==> src/rtl/tmr_pkg.sv <==
// tmr_pkg: shared widths, scrub FSM state type and a saturating
// increment used by the scrub controller and its voter.
package tmr_pkg;

  localparam int DATA_W = 192;
  localparam int WORD_W = 16;
  localparam int WORDS  = 12;

  typedef enum logic [2:0] {
    IDLE,
    RD,
    VOTE,
    WR,
    NEXT
  } state_e;

  function automatic logic [15:0] sat_inc(input logic [15:0] v);
    return (v == 16'hFFFF) ? v : v + 16'd1;
  endfunction

endpackage

==> src/rtl/tmr_scrub_controller_voter.sv <==
// TMR_Voter: bitwise 2-of-3 majority over a 192-bit triplicated entry.
// Ports: a_i/b_i/c_i copies in; voted_o majority; error_flags_o[w]=1
// when all three copies of 16-bit word w differ pairwise.
module TMR_Voter
  import tmr_pkg::*;
(
  input  logic [DATA_W-1:0] a_i,
  input  logic [DATA_W-1:0] b_i,
  input  logic [DATA_W-1:0] c_i,
  output logic [DATA_W-1:0] voted_o,
  output logic [WORDS-1:0]  error_flags_o
);

  assign voted_o = (a_i & b_i) | (a_i & c_i) | (b_i & c_i);

  for (genvar w = 0; w < WORDS; w++) begin : g_word
    logic [WORD_W-1:0] a, b, c;
    assign a = a_i[w*WORD_W +: WORD_W];
    assign b = b_i[w*WORD_W +: WORD_W];
    assign c = c_i[w*WORD_W +: WORD_W];
    assign error_flags_o[w] = (a != b) && (a != c) && (b != c);
  end

endmodule

==> src/rtl/tmr_scrub_controller.sv <==
// tmr_scrub_controller: walks DEPTH triplicated entries, votes each one,
// writes back corrected data and keeps saturating error statistics.
// Ports: clk/rst_n; enable_i, scrub_now_i, clear_i controls;
// mem_rd_req_o/mem_rd_ack_i/copy1..3_i read side; mem_wr_req_o/
// mem_wr_data_o/mem_wr_ack_i write side; mem_addr_o shared address;
// busy_o, pass_done_o, corrected_cnt_o, uncorr_cnt_o, fault_o,
// fault_addr_o, timeout_o status.
module tmr_scrub_controller
  import tmr_pkg::*;
#(
  parameter int DEPTH          = 16,
  parameter int SCRUB_INTERVAL = 1024,
  parameter int ACK_TIMEOUT    = 255
) (
  input  logic                     clk,
  input  logic                     rst_n,
  input  logic                     enable_i,
  input  logic                     scrub_now_i,
  input  logic                     clear_i,
  output logic                     mem_rd_req_o,
  output logic [$clog2(DEPTH)-1:0] mem_addr_o,
  input  logic                     mem_rd_ack_i,
  input  logic [DATA_W-1:0]        copy1_i,
  input  logic [DATA_W-1:0]        copy2_i,
  input  logic [DATA_W-1:0]        copy3_i,
  output logic                     mem_wr_req_o,
  output logic [DATA_W-1:0]        mem_wr_data_o,
  input  logic                     mem_wr_ack_i,
  output logic                     busy_o,
  output logic                     pass_done_o,
  output logic [15:0]              corrected_cnt_o,
  output logic [15:0]              uncorr_cnt_o,
  output logic                     fault_o,
  output logic [$clog2(DEPTH)-1:0] fault_addr_o,
  output logic                     timeout_o
);

  localparam int AW = $clog2(DEPTH);
  localparam int IW = $clog2(SCRUB_INTERVAL + 1);
  localparam int TW = $clog2(ACK_TIMEOUT + 1);
  localparam logic [AW-1:0] A_LAST = AW'(DEPTH - 1);
  localparam logic [IW-1:0] I_LAST = IW'(SCRUB_INTERVAL - 1);
  localparam logic [TW-1:0] T_LAST = TW'(ACK_TIMEOUT - 1);

  state_e            state_q, state_d;
  logic [AW-1:0]     addr_q, addr_d;
  logic [IW-1:0]     ival_q, ival_d;
  logic [TW-1:0]     wait_q, wait_d;
  logic              auto_q, auto_d;
  logic [DATA_W-1:0] cp1_q, cp1_d;
  logic [DATA_W-1:0] cp2_q, cp2_d;
  logic [DATA_W-1:0] cp3_q, cp3_d;
  logic [15:0]       corr_q, corr_d;
  logic [15:0]       unc_q, unc_d;
  logic              fault_q, fault_d;
  logic [AW-1:0]     faddr_q, faddr_d;
  logic              tmo_q, tmo_d;

  logic [DATA_W-1:0] voted;
  logic [WORDS-1:0]  err_flags;
  logic              mismatch;

  TMR_Voter u_voter (
    .a_i          (cp1_q),
    .b_i          (cp2_q),
    .c_i          (cp3_q),
    .voted_o      (voted),
    .error_flags_o(err_flags)
  );

  assign mismatch = (cp1_q != voted) || (cp2_q != voted) ||
                    (cp3_q != voted);

  always_comb begin
    state_d = state_q;
    addr_d  = addr_q;
    ival_d  = ival_q;
    wait_d  = wait_q;
    auto_d  = auto_q;
    cp1_d   = cp1_q;
    cp2_d   = cp2_q;
    cp3_d   = cp3_q;
    corr_d  = corr_q;
    unc_d   = unc_q;
    fault_d = fault_q;
    faddr_d = faddr_q;
    tmo_d   = tmo_q;
    unique case (state_q)
      IDLE: begin
        if (enable_i) ival_d = ival_q + 1'b1;
        if (scrub_now_i || (enable_i && ival_q == I_LAST)) begin
          state_d = RD;
          addr_d  = '0;
          ival_d  = '0;
          wait_d  = '0;
          // a manual request wins, so the pass ignores enable_i
          auto_d  = !scrub_now_i;
        end
      end
      RD: begin
        if (mem_rd_ack_i) begin
          cp1_d   = copy1_i;
          cp2_d   = copy2_i;
          cp3_d   = copy3_i;
          state_d = VOTE;
        end else if (wait_q == T_LAST) begin
          tmo_d   = 1'b1;
          state_d = IDLE;
        end else begin
          wait_d = wait_q + 1'b1;
        end
      end
      VOTE: begin
        wait_d = '0;
        if (|err_flags) begin
          unc_d   = sat_inc(unc_q);
          fault_d = 1'b1;
          if (!fault_q) faddr_d = addr_q;
          state_d = NEXT;
        end else if (mismatch) begin
          state_d = WR;
        end else begin
          state_d = NEXT;
        end
      end
      WR: begin
        if (mem_wr_ack_i) begin
          corr_d  = sat_inc(corr_q);
          state_d = NEXT;
        end else if (wait_q == T_LAST) begin
          tmo_d   = 1'b1;
          state_d = IDLE;
        end else begin
          wait_d = wait_q + 1'b1;
        end
      end
      NEXT: begin
        wait_d = '0;
        if (addr_q == A_LAST) begin
          state_d = IDLE;
        end else if (!enable_i && auto_q) begin
          state_d = IDLE;
        end else begin
          addr_d  = addr_q + 1'b1;
          state_d = RD;
        end
      end
      default: state_d = IDLE;
    endcase
    if (clear_i) begin
      corr_d  = '0;
      unc_d   = '0;
      fault_d = 1'b0;
      faddr_d = '0;
      tmo_d   = 1'b0;
    end
  end

  always_ff @(posedge clk or negedge rst_n) begin
    if (!rst_n) begin
      state_q <= IDLE;
      addr_q  <= '0;
      ival_q  <= '0;
      wait_q  <= '0;
      auto_q  <= 1'b0;
      cp1_q   <= '0;
      cp2_q   <= '0;
      cp3_q   <= '0;
      corr_q  <= '0;
      unc_q   <= '0;
      fault_q <= 1'b0;
      faddr_q <= '0;
      tmo_q   <= 1'b0;
    end else begin
      state_q <= state_d;
      addr_q  <= addr_d;
      ival_q  <= ival_d;
      wait_q  <= wait_d;
      auto_q  <= auto_d;
      cp1_q   <= cp1_d;
      cp2_q   <= cp2_d;
      cp3_q   <= cp3_d;
      corr_q  <= corr_d;
      unc_q   <= unc_d;
      fault_q <= fault_d;
      faddr_q <= faddr_d;
      tmo_q   <= tmo_d;
    end
  end

  assign mem_rd_req_o    = (state_q == RD);
  assign mem_wr_req_o    = (state_q == WR);
  assign mem_wr_data_o   = (state_q == WR) ? voted : '0;
  assign mem_addr_o      = addr_q;
  assign busy_o          = (state_q != IDLE);
  assign pass_done_o     = (state_q == NEXT) && (addr_q == A_LAST);
  assign corrected_cnt_o = corr_q;
  assign uncorr_cnt_o    = unc_q;
  assign fault_o         = fault_q;
  assign fault_addr_o    = faddr_q;
  assign timeout_o       = tmo_q;

endmodule

==> config.mk <==
export PLATFORM = ihp-sg13g2
export DESIGN_NAME = tmr_scrub_controller
export DESIGN_NICKNAME = d
export VERILOG_FILES = /design/src/rtl/tmr_pkg.sv /design/src/rtl/tmr_scrub_controller_voter.sv /design/src/rtl/tmr_scrub_controller.sv
export SDC_FILE = /design/constraint.sdc
export NUM_CORES = 2
export LEC_CHECK = 0
export BUFFER_PORTS_ARGS = -buffer_cell sg13g2_buf_4
export CAP_MARGIN = 20
export CORE_ASPECT_RATIO = 0.5
export CORE_MARGIN = 17
export CORE_UTILIZATION = 63
export DETAILED_ROUTE_END_ITERATION = 8
export PLACE_DENSITY = 0.86
export SYNTH_ARGS = -nofsm -noshare
export SYNTH_HDL_FRONTEND = slang
export SYNTH_SLANG_ARGS = --single-unit
==> constraint.sdc <==
create_clock -name clk -period 3.7 [get_ports clk]
set_clock_uncertainty 0.15 [all_clocks]
set_input_delay 0.185 -clock clk [delete_from_list [all_inputs] [get_ports clk]]
set_output_delay 0.185 -clock clk [all_outputs]
set_load 0.02 [all_outputs]
==> flow_summary.ini <==
[cts]
cts_hold_buf = 581
clk_pin_slew_ns = 0.03
numClockSinks = 641
clock_latency_ns = 0.36
cts_buffers = 98
htree_levels = 4
cts_tree = built
cts_resized = 0
post_cts.repair.setup_buffers = 0
ctsLongestPathBuffers = 3
clockRootBuffer = buf_16

[logic_synthesis]
synthTopCellsByCount = 641 x dfrbpq_1, 534 x mux2_1, 516 x buf_2
syn_inst = 5109
yosysUniqueCellTypes = 37
synth.largest_area_cell = dfrbpq_1
synth_top_area_frac = 0.3921
synthFlopType = dfrbpq_1
synth.avg_cell_area_sq_um = 15.68
ys_warn_count = 1
synth_area_leaders = dfrbpq_1 39%, mux2_1 12%, xnor2_1 7.8%, buf_2 5.8%, o21ai_1 4.5%
synth_seq_area_share = 0.3921
synth_most_common_cell = dfrbpq_1
syn-cell-area_sq_mm = 0.08010
syn_nets = 5692
synth_seq_cells = 641

[timing]
min_period_ns = 3.687
rsz0062_at_grt = false
finalCritPeriodShare = 0.9966
fmax_ghz = 0.2712
worstMarginPinSlew_ns = 0.8458
fanout_violations = 1
hold_viol = 0
slew_viol_final = 0
setup_tns_ns = 0
setup_violations = 0
maxSlewHeadroom = 0.6627

[grt]
grt_pass1_wl_um = 474400
grt_overflow = 0
grt_max_degree = 17
grt_pass1_vias = 47560
grt.total_usage = 0.2880
antenna_found_initial = 0

[power]
power_frac_clock = 0.151
leakage_uw = 2.555
powerDensity_mw_per_mm2 = 461.0
p_sw_frac = 0.4350
seqPwrFrac = 0.415
comb_power_share = 0.434
p_sw_uw = 20520
p_int_uw = 26660
vdd_drop_max_mv = 29.04

[worst_setup_path]
timing.rr.end = state_q[1]$_DFFE_PN0P_
r2r-start = cp1_q[27]$_DFFE_PN0P_
worstSetupPathDepth = 10
crit_family = simple AND/OR/NAND/NOR gates
cp-start-kind = flip-flop
cp-startpoint = cp1_q[27]$_DFFE_PN0P_
critPathRequiredTime_ns = 3.78
slowest_delay_ns = 0.57
cp-endpoint = state_q[1]$_DFFE_PN0P_
path_cells = xnor2_1, nand3_1, a221oi_1, nand4_1, nor4_1, nand4_1, nor4_2, nand3b_1, nand3_1, dlygate4sd3_1
critical_path_class = reg2reg
cp_max_fo = 6
cp_num_buf_inv = 1
arrival_ns = 3.77
worst-r2r-cell-count = 10
cp-end-kind = flip-flop
worst-r2r-setup-slack_ns = 0.01
cp_slowest_cell = xnor2_1

[route]
first_iter_violations = 9977
vias_per_cell = 8.510
drc_errors = 0
vias = 52950
wire_per_inst_um = 57.50
antenna_left = 0
drtPass1Iterations = 8
finalWirelength_um = 357800

[layout]
nets = 6789
fillCellCount = 4109
multi_input_area_sq_mm = 0.04121
final_cells = 6222
drive_gt1_frac = 0.1545
area_growth_pct = 27.79
seqCellArea_sq_mm = 0.03140

[run_status]
violations = fanout limit
status = finished with violations

[place]
place_congestion = 0.9865
hpwlAfterDp_um = 265800
port_buffers = 820
dp_cells = 5525

[floorplanning]
die_height_um = 286.1
initial_core_util = 0.6376
n_tap_cell = 0
die_x_um = 538.3
fp.coreArea_sq_mm = 0.1256
core.rowCount = 66
die_area_sq_mm = 0.1540
io_pins = 821

[hold_path]
hp-class = in2async

[run]
max_cap_viol_count = 0
final cells by class:
type	instances	area share
Clock inverter	1	0.00005318
Timing Repair Buffer	1724	0.2321
Antenna cell	1	0.00005318
Inverter	147	0.007923
Multi-Input combinational cell	3594	0.4026
Sequential cell	641	0.3068
Clock buffer	114	0.05052
cells by family (layout without fill, tap and decap cells):
| family | count (synthesis) | in the layout | share of synthesized area |
|---|---|---|---|
| DFF | 641 | 641 | 0.3921 |
| AOI/OAI and AO/OA | 978 | 978 | 0.1216 |
| and+or+nand+nor | 1557 | 1557 | 0.1767 |
| xor gates and xnor gates | 525 | 525 | 0.09515 |
| other | 0 | 1 | 0 |
| buffers and inverters | 874 | 1986 | 0.09347 |
| muxes | 534 | 534 | 0.1210 |
metal layers:
metal	routed length (um)	share of wire	vias up	GRT usage
Metal1	-	-	20120	-
Metal2	127500	0.36	23720	0.6035
Metal3	126100	0.35	7168	0.3903
Metal4	67080	0.19	1948	0.09796
Metal5	37060	0.10	-	0.08341
worst register-to-register path: cells and delay by family, from the launching register on:
kind,cells,stage delay [ns]
and+or+nand+nor,7,1.76
xor gates and xnor gates,1,0.58
buffers and inverters,1,0.39
DFF,1,0.38
AOI/OAI and AO/OA,1,0.32
how the worst min path moves through the flow:
stage / slack [ns] / endpoint / cells after the start
after floorplan: 0.13 / auto_q$_DFFE_PN0P_ / 0
after global placement: 0.14 / auto_q$_DFFE_PN0P_ / 2
after detailed placement: 0.15 / timeout_o$_DFFE_PN0P_ / 2
after CTS: 0.04 / ival_q[7]$_DFFE_PN0P_ / 2
after global routing: 0.04 / ival_q[5]$_DFFE_PN0P_ / 2
final: 0.11 / ival_q[7]$_DFFE_PN0P_ / 2
registers in the layout, summed over array words and instances, names as in the netlist:
signal / flops
cp3_q: 192
cp2_q: 192
corrected_cnt_o: 16
mem_addr_o: 4
auto_q: 1
wait_q: 8
fault_addr_o: 4
timeout_o: 1
uncorr_cnt_o: 16
fault_o: 1
state_q: 3
ival_q: 11
cp1_q: 192
cells in the final DEF, fill, tap and decap left out, types with 2 or more instances in the layout:
cell,instances
a21o_1,72
a21oi_1,234
a221oi_1,34
a22oi_1,238
and2_1,58
and2_2,2
and3_1,6
and3_2,2
and4_1,29
buf_1,311
buf_16,114
buf_2,12
buf_4,820
dfrbpq_1,641
dlygate4sd3_1,581
inv_1,146
inv_4,2
mux2_1,534
nand2_1,429
nand2b_1,165
nand3_1,54
nand3b_1,45
nand4_1,194
nor2_1,115
nor2_2,3
nor2b_1,285
nor3_1,29
nor3_2,2
nor4_1,98
nor4_2,3
o21ai_1,400
or2_1,24
or4_1,12
xnor2_1,431
xor2_1,94
metrics by stage:
step	utilization	hold WS, ns	total power (uW)	setup WS, ns	instance area (sq um)
after floorplan	-	0.1306	29620	1.853	80100
after global placement	0.6981	0.1441	36190	0.5841	87690
after detailed placement	0.6981	0.1451	36640	0.5684	87690
after CTS	0.8148	0.04216	43970	0.1776	102400
after global routing	0.8148	0.03519	46710	0.4067	102400
final	0.8149	0.1137	47190	0.01264	102400
power by group through the flow:
stage          Combinational [uW]  Clock (uW)  Sequential, uW
6_report                    20500        7130           19600
5_1_grt                     20000        7200           19500
4_1_cts                     18400        6690           18900
3_5_place_dp                17800           0           18900
3_3_place_gp                17500           0           18700
2_1_floorplan               15400           0           14200
(Power assumes the default switching activity.)
